<file path="config.mk">
export PLATFORM = asap7
export DESIGN_NAME = data_bus_arbiter
export DESIGN_NICKNAME = d
export VERILOG_FILES = /design/src/rtl/data_bus_arbiter.sv
export SDC_FILE = /design/constraint.sdc
export NUM_CORES = 1
export LEC_CHECK = 0
export ABC_AREA = 1
export BUFFER_PORTS_ARGS = -buffer_cell BUFx2_ASAP7_75t_R
export CAP_MARGIN = 25
export CELL_PAD_IN_SITES_DETAIL_PLACEMENT = 1
export CELL_PAD_IN_SITES_GLOBAL_PLACEMENT = 1
export CORE_MARGIN = 1
export CORE_UTILIZATION = 35
export CORNER = WC
export CTS_BUF_LIST = BUFx8_ASAP7_75t_R
export DETAILED_ROUTE_END_ITERATION = 6
export PLACE_DENSITY = 0.91
export SLEW_MARGIN = 20
export SYNTH_ARGS = -nofsm -noshare
export SYNTH_HDL_FRONTEND = slang
export SYNTH_SLANG_ARGS = --single-unit
</file>
<file path="constraint.sdc">
# times in ps, capacitances in fF
create_clock -name clk -period 705 [get_ports clk]
set_input_delay 70.5 -clock clk [delete_from_list [all_inputs] [get_ports clk]]
set_output_delay 70.5 -clock clk [all_outputs]
set_load 0.5 [all_outputs]
</file>
<file path="src/rtl/data_bus_arbiter.sv">
// data_bus_arbiter
//   Shares one data-memory slave port between two masters:
//     M0 - CPU load/store path, M1 - DMA / debug loader.
//   Round-robin arbitration, registered request forwarding, a variable-latency
//   slave handshake and a watchdog that terminates accesses the slave never acks.
//
// Handshake contract (both sides):
//   A master raises mX_req with addr/we/size/wd stable and holds them until it
//   sees mX_ack (a 1-cycle pulse, with mX_rd/mX_err valid in that same cycle).
//   In the cycle after the ack it either drops req or presents its next request.
//   On the slave side s_req is held with s_* stable until the slave returns a
//   1-cycle s_ack (s_rd valid with it). A transfer takes at least 3 cycles:
//   IDLE (arbitrate), BUSY (wait for s_ack), DONE (return the ack).
//
// Ports
//   clk, rst          rising-edge clock, asynchronous active-high reset
//   m0_* / m1_*       master request inputs and ack/err/rd outputs
//   s_*               registered slave request, slave ack/read data inputs
//   grant             index of the master owning the bus (valid in BUSY/DONE)
//   dbg_state         current FSM state (0 IDLE, 1 BUSY, 2 DONE)

module data_bus_arbiter #(
    parameter int ADDR_W  = 32,
    parameter int DATA_W  = 32,
    parameter int TIMEOUT = 16
) (
    input  logic              clk,
    input  logic              rst,

    input  logic              m0_req,
    input  logic [ADDR_W-1:0] m0_addr,
    input  logic              m0_we,
    input  logic [1:0]        m0_size,
    input  logic [DATA_W-1:0] m0_wd,
    output logic              m0_ack,
    output logic              m0_err,
    output logic [DATA_W-1:0] m0_rd,

    input  logic              m1_req,
    input  logic [ADDR_W-1:0] m1_addr,
    input  logic              m1_we,
    input  logic [1:0]        m1_size,
    input  logic [DATA_W-1:0] m1_wd,
    output logic              m1_ack,
    output logic              m1_err,
    output logic [DATA_W-1:0] m1_rd,

    output logic              s_req,
    output logic [ADDR_W-1:0] s_addr,
    output logic              s_we,
    output logic [1:0]        s_size,
    output logic [DATA_W-1:0] s_wd,
    input  logic              s_ack,
    input  logic [DATA_W-1:0] s_rd,

    output logic              grant,
    output logic [1:0]        dbg_state
);

    localparam logic [1:0] ST_IDLE = 2'd0;
    localparam logic [1:0] ST_BUSY = 2'd1;
    localparam logic [1:0] ST_DONE = 2'd2;

    // Watchdog only needs to reach TIMEOUT-1.
    localparam int WDOG_W = (TIMEOUT > 1) ? $clog2(TIMEOUT) : 1;
    localparam logic [WDOG_W-1:0] WDOG_LAST = WDOG_W'((TIMEOUT > 0) ? TIMEOUT - 1 : 0);

    logic [1:0]        r_state;
    logic              r_grant;
    logic              r_last_grant;
    logic [ADDR_W-1:0] r_s_addr;
    logic              r_s_we;
    logic [1:0]        r_s_size;
    logic [DATA_W-1:0] r_s_wd;
    logic [DATA_W-1:0] r_rd_q;
    logic              r_err_q;
    logic [WDOG_W-1:0] r_wdog;

    logic              w_pick;
    logic              w_timeout;
    logic              w_done;

    // Single requester wins outright; on a tie the master that did not win last time goes.
    assign w_pick    = (m0_req && m1_req) ? ~r_last_grant : m1_req;
    assign w_timeout = (TIMEOUT != 0) && (r_wdog == WDOG_LAST);

    always_ff @(posedge clk or posedge rst) begin
        if (rst) begin
            r_state      <= ST_IDLE;
            r_grant      <= 1'b0;
            r_last_grant <= 1'b1;
            r_s_addr     <= '0;
            r_s_we       <= 1'b0;
            r_s_size     <= 2'b00;
            r_s_wd       <= '0;
            r_rd_q       <= '0;
            r_err_q      <= 1'b0;
            r_wdog       <= '0;
        end else begin
            case (r_state)
                ST_IDLE: begin
                    if (m0_req || m1_req) begin
                        r_grant      <= w_pick;
                        r_last_grant <= w_pick;
                        r_s_addr     <= w_pick ? m1_addr : m0_addr;
                        r_s_we       <= w_pick ? m1_we   : m0_we;
                        r_s_size     <= w_pick ? m1_size : m0_size;
                        r_s_wd       <= w_pick ? m1_wd   : m0_wd;
                        r_state      <= ST_BUSY;
                    end
                end
                ST_BUSY: begin
                    r_wdog <= r_wdog + 1'b1;
                    // A slave ack in the watchdog's last cycle still completes normally.
                    if (s_ack) begin
                        r_rd_q  <= s_rd;
                        r_err_q <= 1'b0;
                        r_state <= ST_DONE;
                    end else if (w_timeout) begin
                        r_err_q <= 1'b1;
                        r_state <= ST_DONE;
                    end
                end
                ST_DONE: begin
                    // Requests are not sampled here; a still-high req is seen in IDLE.
                    r_wdog  <= '0;
                    r_err_q <= 1'b0;
                    r_state <= ST_IDLE;
                end
                default: begin
                    r_state <= ST_IDLE;
                end
            endcase
        end
    end

    assign w_done = (r_state == ST_DONE);

    assign s_req     = (r_state == ST_BUSY);
    assign s_addr    = r_s_addr;
    assign s_we      = r_s_we;
    assign s_size    = r_s_size;
    assign s_wd      = r_s_wd;
    assign grant     = r_grant;
    assign dbg_state = r_state;

    // Completion is steered only to the owner; the other master sees all zeros.
    assign m0_ack = w_done && !r_grant;
    assign m1_ack = w_done &&  r_grant;
    assign m0_err = m0_ack && r_err_q;
    assign m1_err = m1_ack && r_err_q;
    assign m0_rd  = m0_ack ? r_rd_q : '0;
    assign m1_rd  = m1_ack ? r_rd_q : '0;

endmodule
</file>
==> summary.md, run 1 <==
| Metric | Value |
|---|---|
| Dpl hpwl | between 2 and 2.5 mm |
| Core ar. | 275.7 um^2 |
| Clock slew seen by the registers of the worst setup and hold paths | around 31 ps |
| M3 routed WL | 1.080 mm |
| TritonRoute pass-1 iters | 3 |
| Nets@finish | between 1000 and 1500 |
| Area growth syn-to-layout | 30.70% |
| Sequential area share after synthesis | between 40 and 50% |
| Worst Path Max Fanout | 34 |
| Hold WS | 18.66 ps |
| WL M2 | roughly 900 um |
| Sequential cell area | 40.94 um^2 |
| CP required | 635 ps |
| Die Span X | 18.77 um |
| Placed Cells | 1273 |
| # DRC | 0 |
| Status | completed |
| Top sig layer | M5 |
| Root buf cell | BUFx8 |
| Vias | approximately 7800 |
| Multi-input gate area | approximately 45 um^2 |
| Cts hold-fix bufs | 0 |
| Synth Cell Area | 98.42 um^2 |
| Count of cell types in the netlist | 22 |
| YS warnings | 1 |
| Hold Vio Cnt, Final | 0 |
| Worst R2R Path Depth | 5 |
| Worst Hold Endpoint | r_rd_q[14]$_DFFE_PP0P_ |
| Antenna Nets Post-Route | 0 |
| Filler instances | 1973 |
| Routed vias/inst | about 6 |
| ANT cells | 0 |
| Setup TNS | 0 ps |
| Iter 0 DRT Violations | 105 |
| Overall die height | 18.77 um |
| Layout Cells excl Fill | 1289 |
| Critical path class | reg -> out |
| H-tree depth | 3 |
| Post-synthesis cell count | 771 |
| Clock sinks | 108 |
| Vias in the first global route | 7674 |
| R2R Path Start | dbg_state[0]$_DFFE_PP0P_ |
| GRT Total Usage | just under 9% |
| Final worst path period share | 80.96% |
| Crit end category | primary output |
| Flop2flop setup slack | roughly 140 ps |
| CTS tree | built |
| Asr flop ratio synth | 100.0% |
| Gpl congestion | 0.5458 |
| Worst skew pair latency | 80 ps |
| Most used DFF post-synth | DFFASRHQNx1 |
| Worst Skew | 6.431 ps |
| RR Endpoint | s_wd[10]$_DFFE_PP0P_ |
| Worst-Margin Slew | 252.0 ps |
| Syn Area/Cell | 0.1276 um^2 |
| CTS buffer count | 9 |
| CTS resizes | 0 |
| Layout cell share with drive strength beyond 1 | 41.13% |
| Largest net degree at the start of global routing | 89 |
| Final Max Slew Viols | 0 |
| CP startpoint kind | flop |
| WHS Path Cells | 3 |
| Min cycle time layout | around 570 ps |
| Initial Util | 35.70% |
| RSZ-0062 raised after global routing | no |
| IO buf count | 309 |
| CTS Buffer Depth | 2 |
| Setup violations, final | 0 |
| Rel. slew slack | 21.26% |
| Routed length per instance | between 1.5 and 2 um |
| Postcts setup bufs | 0 |
| Die area | 352.2 um^2 |
| Pwr dens | 6089 nW/um^2 |
| Routed wl M4 | roughly 430 um |
| Max Cap Viol | 0 |
| Worst vdd rail ir drop | 2.534 mV |
| #FFs+latches synth | between 100 and 150 |
| Grt total ovfl | 0 |
| Max Freq | 1.752 GHz |
| WL final | between 2 and 3 mm |
| Class of the worst hold path | in -> reg |
| Hold wc startpoint | s_rd[14] |
| Lkg Pwr | 1331 nW |
| WP data arrival | between 500 and 600 ps |
| IO Count | 310 |
| Site Rows | 61 |
| First-pass GRT wire length | 3.967 mm |
cells in the final DEF (no fill, tap or decap), types with 2 or more instances in the layout:
master,synthesis,routed
AND3x1,3,3
AO21x1,2,2
INVx4,1,3
BUFx6f,1,3
TIEHIx1,1,108
INVx1,176,177
BUFx5,0,3
NAND2x2,2,2
INVx5,0,2
OAI21x1,237,237
NAND2x1,40,40
BUFx2,28,316
OA21x2,2,2
AND2x2,134,134
DFFASRHQNx1,108,108
NOR2x1,7,7
AOI21x1,4,4
BUFx8,0,10
Yosys cell counts (3+ instances only):
cell type    instances  area [um^2]
INVx1              176        7.698
DFFASRHQNx1        108        40.94
BUFx4f               6       0.6998
NAND2x1             40        3.499
AND2x2             134        11.72
AND3x1               3       0.2624
NOR2x1               7       0.6124
AOI21x1              4       0.4666
BUFx3               13        1.137
OAI21x1            237        27.64
BUFx2               28        2.041
per-stage QoR:
stage               util (%)  worst slack, ps  instance area [um^2]  total power, mW
floorplan                  -            304.5                 103.1           0.5897
global placement       45.84            174.4                 126.4           0.6921
detailed placement     45.84            161.3                 126.4           0.7003
CTS                    46.65            135.2                 128.6           0.7911
global route           46.65            116.1                 128.6           0.8214
finish                 46.65            134.3                 128.6           0.7832
state kept, by name, indices dropped and copies added, names as in the netlist:
register and count:
s_size 2, s_we 1, s_addr 32, r_wdog 4
r_last_grant 1, s_wd 32, r_err_q 1, r_rd_q 32
dbg_state 2, grant 1
cell type report:
type / instances / share of cell area [%]
clock inverters: 6 / 0.3854
multi-input cells: 434 / 35.25
well taps: 122 / 2.766
clock buffers: 10 / 1.360
inverters: 178 / 6.144
tie cells: 108 / 3.673
flip-flops and latches: 108 / 31.83
repair buffers: 323 / 18.59
where the power goes:
| part | switching [mW] | leakage [nW] | internal, mW |
|---|---|---|---|
| sequential | 0.0351 | 254 | 0.246 |
| clock | 0.0500 | 40.8 | 0.0411 |
| combinational | 0.239 | 1040 | 0.170 |
| total | 0.324 | 1330 | 0.457 |
critical path: stages (launching register included):
cell and delay, ps:
DFFASRHQNx1 156, NAND2x2 60, NOR2x1 24, BUFx2 80
AND2x2 58, BUFx2 31
per-layer routing:
metal | track usage [%] | up-vias
M4 | 6.494 | 137
M2 | 18.72 | 4089
M1 | - | 3010
M5 | 3.027 | 0
M7 | 0 | -
M3 | 16.07 | 523
M6 | 0 | 0
cell families after synthesis:
| family | synth area share [%] |
|---|---|
| buffers and inverters | 12.28 |
| and+or+nand+nor | 16.96 |
| DFF | 41.60 |
| AOI/OAI and AO/OA | 28.95 |
| other | 0.04444 |
| xor gates and xnor gates | 0.1630 |
worst max-delay path by stage:
stage	from	endpoint	slack, ps	depth (start not counted)
2_1_floorplan	rst	r_last_grant$_DFFE_PP1P_	305	1
3_3_place_gp	dbg_state[0]$_DFFE_PP0P_	s_wd[4]$_DFFE_PP0P_	174	5
3_5_place_dp	dbg_state[0]$_DFFE_PP0P_	s_wd[10]$_DFFE_PP0P_	161	5
4_1_cts	dbg_state[0]$_DFFE_PP0P_	m1_rd[3]	135	5
5_1_grt	dbg_state[0]$_DFFE_PP0P_	m1_rd[3]	116	5
6_report	dbg_state[0]$_DFFE_PP0P_	m1_rd[25]	134	5
Note: power is estimated with default switching activity, not from simulation.
==> inputs of run 2 (changes only) <==
Settings changed: ABC_AREA 1 to 0, CORE_UTILIZATION 35 to 38, PLACE_DENSITY 0.91 to 0.94.
Clock period 705 ps to 590 ps, I/O delays scaled along.
==> run 2 against run 1 <==
Against the previous run: total power increased by 17%; via count decreased by 7.2%; die area decreased by 15%.
==> summary.md, run 2 <==
| Metric | Value |
|---|---|
| Status | completed |
| Setup TNS | 0 ps (unchanged) |
| Top sig layer | M5 |
| Worst R2R Path Depth | 5 (unchanged) |
| Routed wl M4 | 365 um (-16%) |
| Switching Share | 39.42% (-2.0 points) |
| Vias in the first global route | 7069 (-7.9%) |
| Crit end category | primary output |
| Syn Area/Cell | 0.1471 um^2 (+15%) |
| Lkg Pwr | 1150 nW (-14%) |
| Core Util, Final | 51.43% (+4.8 points) |
| Most frequent cell after synthesis | DFFASRHQNx1 |
| Combinational share of power | 46.4% (-6.1 points) |
| Most frequent cells in the layout | BUFx2 (317), DFFASRHQNx1 (108), TIEHIx1 (108) |
| Grt total ovfl | 0 (unchanged) |
| Clock sinks | 108 (unchanged) |
| Class of the worst hold path | in -> reg |
| Hold wc startpoint | s_rd[21] |
| YS warnings | 1 (unchanged) |
| Largest net degree at the start of global routing | 65 (-27%) |
| Min cycle time layout | 536.0 ps |
| Critical path class | reg -> out |
| Placed Cells | 1106 (-13%) |
| First-pass GRT wire length | 3.787 mm (-4.5%) |
| Max stage delay on crit path | 145 ps (-12 ps) |
| WL M2 | 870 um (-3.4%) |
| Area growth syn-to-layout | 33.10% |
| Routed length per instance | 2.210 um (+11%) |
| Layout cell share with drive strength beyond 1 | 38.65% (-2.5 points) |
| WHS Path Cells | 2 (-1) |
| M3 routed WL | 1.101 mm (+1.9%) |
| Worst Path Max Fanout | 11 (-68%) |
| Sequential area share after synthesis | 46.02% (+4.4 points) |
| CTS Buffer Depth | 2 (unchanged) |
| Site Rows | 56 (-8.2%) |
| Worst Hold Endpoint | r_rd_q[21]$_DFFE_PP0P_ |
| Asr flop ratio synth | 100.0% (unchanged) |
| Gpl congestion | 0.5570 (+2.1%) |
| NetSw | 0.3620 mW (+12%) |
| Flop2flop setup slack | 115 ps (-23 ps) |
| P_int | 0.5551 mW (+21%) |
| WP data arrival | 477 ps (-23 ps) |
| Post-synthesis cell count | 605 (-22%) |
| CTS tree | built |
| Count of cell types in the netlist | 26 (+18%) |
| Vias | 7199 (-7.2%) |
| Setup violations, final | 0 (unchanged) |
| Die Span X | 17.30 um (-7.8%) |
| Max Freq | roughly 1.9 GHz |
| Cts hold-fix bufs | 0 (unchanged) |
| H-tree depth | 3 (unchanged) |
| Final Max Slew Viols | 0 (unchanged) |
| RSZ-0062 raised after global routing | no |
| #FFs+latches synth | 108 (unchanged) |
| Crit path cell chain | INVx3, OR3x2, BUFx5, NOR2x1, BUFx2 |
| Overall die height | 17.30 um (-7.8%) |
| Clock slew seen by the registers of the worst setup and hold paths | 33 ps (about the same) |
| Worst skew pair latency | 81 ps (about the same) |
| Commonest non-fill, non-tap cell in the layout | BUFx2 |
| Root buf cell | BUFx8 |
| Main area contributors after synthesis | DFFASRHQNx1 (46%), AOI22x1 (11%), NAND2x1 (9.8%) |
| Worst vdd rail ir drop | 2.347 mV (-7.4%) |
| # DRC | 0 (unchanged) |
| Worst-Margin Slew | 213.9 ps (-38.04 ps) |
| Seq pwr share | 42.2% (+6.3 points) |
| WL final | 2.477 mm (-3.3%) |
| GRT Total Usage | 9.875% (+0.97 points) |
| Clock Power Share | 11.4% (-0.2 points) |
| Pwr dens | 7754 nW/um^2 (+27%) |
| Nets@finish | 1176 (-12%) |
| TritonRoute pass-1 iters | 4 (+1) |
| Final worst path period share | approximately nine tenths |
| Routed vias/inst | 6.422 (+6.7%) |
| Dominant cell type by area after synthesis | DFFASRHQNx1 |
| RR Endpoint | s_addr[25]$_DFFE_PP0P_ |
| Iter 0 DRT Violations | 117 (+11%) |
| Synth cell count leaders | DFFASRHQNx1 (108), NAND2x1 (100), INVx1 (78) |
| Max Cap Viol | 0 (unchanged) |
| Most used DFF post-synth | DFFASRHQNx1 |
| Synth Cell Area | 88.97 um^2 (-9.6%) |
| Critical path's slowest cell | DFFASRHQNx1 |
| Die area | 299.3 um^2 (-15%) |
| IO buf count | 309 (unchanged) |
| ANT cells | 0 (unchanged) |
| Dpl hpwl | 1.987 mm (-3.3%) |
| CP startpoint kind | flop |
| Worst Skew | 6.784 ps (+0.3527 ps) |
| Layout Cells excl Fill | 1121 (-13%) |
| Hold Vio Cnt, Final | 0 (unchanged) |
| Synth top area share | 46.02% (+4.4 points) |
| CTS buffer count | 9 (unchanged) |
| R2R Path Start | dbg_state[0]$_DFFE_PP0P_ |
| Initial Util | 38.64% (+2.9 points) |
| IO Count | 310 (unchanged) |
| Rel. slew slack | 33.15% (+12 points) |
| Antenna Nets Post-Route | 0 (unchanged) |
| CP required | 531 ps (-103 ps) |
| Core ar. | 230.2 um^2 (-16%) |
==> run 2: cell count changes after synthesis, moves of 16 or more <==
cell     previous run  this run
OA21x2              2        33
NOR2x1              7        66
NAND2x1            40       100
BUFx2              28        12
AOI22x1             0        67
OAI21x1           237         6
AOI21x1             4        69
INVx1             176        78
AND2x2            134         2
==> run 2: worst max-delay path: cells and delay by family (launching register included) <==
kind / cells / cell delay, ps
and+or+nand+nor: 2 / 111
buffers and inverters: 3 / 136
DFF: 1 / 145
==> run 2: repair_timing <==
item,4_1_cts,5_1_grt
resized for setup,0,1
setup buffers,0,0
setup endpoints to repair,0,3
==> run 2: cell type report <==
cell class	instances	area, um^2
Multi-Input combinational cell	366	38.91
Clock inverter	6	0.5103
Timing Repair Buffer	331	24.83
Fill cell	1662	111.8
Tap cell	112	3.266
Inverter	81	3.660
Tie cell	108	4.724
Sequential cell	108	40.94
Clock buffer	9	1.575
==> run 2: per-layer routing <==
metal  vias up  global-route usage [%]
M1        2654                       -
M2        3849                   20.69
M3         537                   18.20
M4         159                   6.303
M5           0                   3.787
M6           0                       0
M7           -                       0
==> run 2: logic make-up (layout without fill, tap and decap cells) <==
family | Yosys count | count (layout) | share of synthesized area [%]
AOI/OAI and AO/OA | 184 | 184 | 25.65
xor gates and xnor gates | 1 | 1 | 0.1803
buffers and inverters | 130 | 427 | 10.23
DFF | 108 | 108 | 46.02
other | 1 | 108 | 0.04916
and+or+nand+nor | 181 | 181 | 17.88
==> run 2: how the worst max path moves through the flow <==
stage	start	endpoint	slack, ps	cells after the start
2_1_floorplan	rst	r_last_grant$_DFFE_PP1P_	201	1
3_3_place_gp	dbg_state[0]$_DFFE_PP0P_	m0_rd[1]	119	5
3_5_place_dp	dbg_state[0]$_DFFE_PP0P_	m0_rd[2]	114	5
4_1_cts	dbg_state[0]$_DFFE_PP0P_	m0_rd[2]	19	5
5_1_grt	dbg_state[0]$_DFFE_PP0P_	m0_rd[2]	34	5
6_report	dbg_state[0]$_DFFE_PP0P_	m0_rd[2]	54	5
==> run 2: power by group through the flow <==
stage | clock network [mW] | logic [mW] | registers, mW
6_report | 0.105 | 0.426 | 0.387
3_3_place_gp | 0 | 0.420 | 0.389
4_1_cts | 0.106 | 0.430 | 0.387
5_1_grt | 0.111 | 0.452 | 0.393
2_1_floorplan | 0 | 0.325 | 0.378
3_5_place_dp | 0 | 0.429 | 0.391
==> run 2: stage by stage <==
stage	hold WS [ps]	power (mW)	area [um^2]	setup WS [ps]
6_report	9.831	0.9182	118.4	53.99
5_1_grt	4.287	0.9555	118.4	34.07
4_1_cts	6.433	0.9239	118.4	19.06
3_5_place_dp	83.63	0.8202	116.3	113.5
3_3_place_gp	83.08	0.8087	116.3	119.1
2_1_floorplan	70.41	0.7032	93.66	201.0
==> inputs of run 3 (changes only) <==
Settings changed: REMOVE_ABC_BUFFERS set to 1.
==> run 3 against run 2 <==
Against the previous run: combinational power is essentially flat; clock skew shrank 1.8 ps; sequential share of layout area grew 0.15 points; fmax shrank 5.0%; largest power group unchanged; wire length shrank 1.3%; largest cell class unchanged; via count shrank 0.72%.
==> summary.md, run 3 (synthesis results as in run 2) <==
| Metric | Value |
|---|---|
| Most used routing layer | M2 |
| Postcts setup bufs | 0 (unchanged) |
| Iter 0 DRT Violations | 90 (-23%) |
| H-tree depth | 3 (unchanged) |
| Worst path top cell family by delay | buffers and inverters |
| Dpl hpwl | 1.980 mm (-0.35%) |
| Critical path's slowest cell | DFFASRHQNx1 |
| TritonRoute pass-1 iters | 3 (-1) |
| Routed vias/inst | 6.398 (-0.37%) |
| ANT cells | 0 (unchanged) |
| WP data arrival | 505 ps (+28 ps) |
| Cts hold-fix bufs | 0 (unchanged) |
| Core ar. | 230.2 um^2 (unchanged) |
| Max stage delay on crit path | 146 ps (about the same) |
| Max Freq | 1.773 GHz (-5.0%) |
| Worst-Margin Slew | 227.5 ps (+13.53 ps) |
| Clock sinks | 108 (unchanged) |
| Gpl congestion | 0.5620 (+0.90%) |
| Crit path cell chain | INVx3, OR3x1, BUFx3, NOR2x1, BUFx2 |
| IO Count | 310 (unchanged) |
| Routed length per instance | 2.189 um (-0.94%) |
| Filler instances | 1680 (+1.1%) |
| Nets@finish | 1171 (-0.43%) |
| Largest net degree at the start of global routing | 65 (unchanged) |
| Final instance area | 117.9 um^2 (-0.43%) |
| # DRC | 0 (unchanged) |
| Die Span X | 17.30 um (unchanged) |
| Design Power | 0.9205 mW (+0.25%) |
| Crit end category | primary output |
| Area growth syn-to-layout | 32.53% |
| Root buf cell | BUFx8 |
| CTS Buffer Depth | 2 (unchanged) |
| CTS buffer count | 9 (unchanged) |
| Class of the worst hold path | in -> reg |
| Commonest non-fill, non-tap cell in the layout | BUFx2 |
| WL final | 2.445 mm (-1.3%) |
| First-pass GRT wire length | 3.799 mm (+0.32%) |
| Rel. slew slack | 28.92% (-4.2 points) |
| IO buf count | 309 (unchanged) |
| CTS resizes | 0 (unchanged) |
| Worst vdd rail ir drop | 2.758 mV (+18%) |
| WL M2 | 818 um (-6.0%) |
| Placed inst area | 115.7 um^2 (-0.53%) |
| Worst path buffer plus inverter count | 3 (unchanged) |
| Die area | 299.3 um^2 (unchanged) |
| Initial Util | 38.64% (unchanged) |
| Lkg Pwr | 1137 nW (-1.1%) |
| CP startpoint kind | flop |
| M2 Use GR | 20.69% (about the same) |
| Most frequent cells in the layout | BUFx2 (315), DFFASRHQNx1 (108), TIEHIx1 (108) |
| CP required | 531 ps (about the same) |
| Vias | 7147 (-0.72%) |
| Layout cell share with drive strength beyond 1 | 38.41% (-0.24 points) |
| Final worst path period share | 95.62% (+4.8 points) |
| CTS tree | built |
| Worst skew pair latency | 79 ps (-2 ps) |
| M4 usage | 6.902% (+0.60 points) |
| Worst Path Max Fanout | 34 (+23) |
| Critical path class | reg -> out |
| RSZ-0062 raised after global routing | no |
| Overall die height | 17.30 um (unchanged) |
| Site Rows | 56 (unchanged) |
| Max Cap Viol | 0 (unchanged) |
| M3 routed WL | 1.078 mm (-2.1%) |
| Routed wl M4 | 426 um (+17%) |
| Final Max Slew Viols | 0 (unchanged) |
| Vias in the first global route | 7113 (+0.62%) |
| Grt total ovfl | 0 (unchanged) |
| Layout Cells excl Fill | 1117 (-0.36%) |
| GRT Total Usage | 9.917% (+0.042 points) |
| GR Layer Usage M3 | 18.17% (-0.030 points) |
| Status | completed |
| Setup violations, final | 0 (unchanged) |
| Clock slew seen by the registers of the worst setup and hold paths | 34 ps (about the same) |
| Pwr dens | 7807 nW/um^2 (+0.68%) |
| Placed Cells | 1101 (-0.45%) |
| Min cycle time layout | 564.2 ps (+28.14 ps) |
| Hold Vio Cnt, Final | 0 (unchanged) |
| Antenna Nets Post-Route | 0 (unchanged) |
| Worst Skew | 5.004 ps (-1.780 ps) |
==> run 3: cell count changes in the layout (fill, tap and decap cells not counted) <==
cell	change
INVx2	+1
OR3x1	+1
BUFx6f	-3
INVx3	+1
BUFx3	+1
BUFx5	-1
INVx1	-1
INVx6	+1
OR3x2	-1
BUFx2	-2
INVx4	-1
==> run 3: through the flow <==
step                hold slack, ps  setup WS, ps  util [%]  setup TNS [ps]
floorplan                    70.46        -760.9         -          -53767
global route                 1.679        0.5341     51.21               0
finish                       6.530         25.84     51.21               0
global placement             83.34         131.2     50.25               0
detailed placement           83.85         123.6     50.25               0
CTS                          6.184         29.04     51.21               0
==> run 3: path summary, 6_finish.rpt <==
| check | endpoint | from | slack (ps) | depth (start not counted) |
|---|---|---|---|---|
| worst max-delay path | m0_rd[10] | dbg_state[0]$_DFFE_PP0P_ | 26 | 5 |
| worst min-delay path | r_rd_q[10]$_DFFE_PP0P_ | s_rd[10] | 7 | 2 |
| worst max register to register | s_addr[6]$_DFFE_PP0P_ | dbg_state[1]$_DFFE_PP0P_ | 123 | 5 |
| worst min register to register | s_addr[28]$_DFFE_PP0P_ | s_addr[28]$_DFFE_PP0P_ | 83 | 1 |
| max in group asynchronous | s_wd[11]$_DFFE_PP0P_ | rst | 389 | 3 |
| min in group asynchronous | s_we$_DFFE_PP0P_ | rst | 20 | 2 |
==> run 3: cell type report <==
| cell class | count | area, um^2 | share of cell area (%) |
|---|---|---|---|
| flip-flops and latches | 108 | 40.94 | 34.72 |
| multi-input cells | 366 | 38.90 | 32.99 |
| repair buffers | 326 | 24.22 | 20.54 |
| tie cells | 108 | 4.724 | 4.006 |
| inverters | 81 | 3.660 | 3.104 |
| well taps | 112 | 3.266 | 2.770 |
| clock buffers | 9 | 1.575 | 1.335 |
| clock inverters | 7 | 0.6269 | 0.5317 |
==> run 3: report_power, final <==
| part | total (mW) | switching [mW] | internal, mW |
|---|---|---|---|
| Sequential | 0.390 | 0.0852 | 0.304 |
| Clock | 0.108 | 0.0619 | 0.0459 |
| Combinational | 0.423 | 0.217 | 0.205 |
| Total | 0.921 | 0.364 | 0.555 |
==> run 3: metal layers <==
metal / vias to the layer above / share of wire, %
M1: 2645 / -
M2: 3796 / 33
M3: 570 / 44
M4: 134 / 17
M5: 2 / 5.0
M6: 0 / 0
M7: - / 0
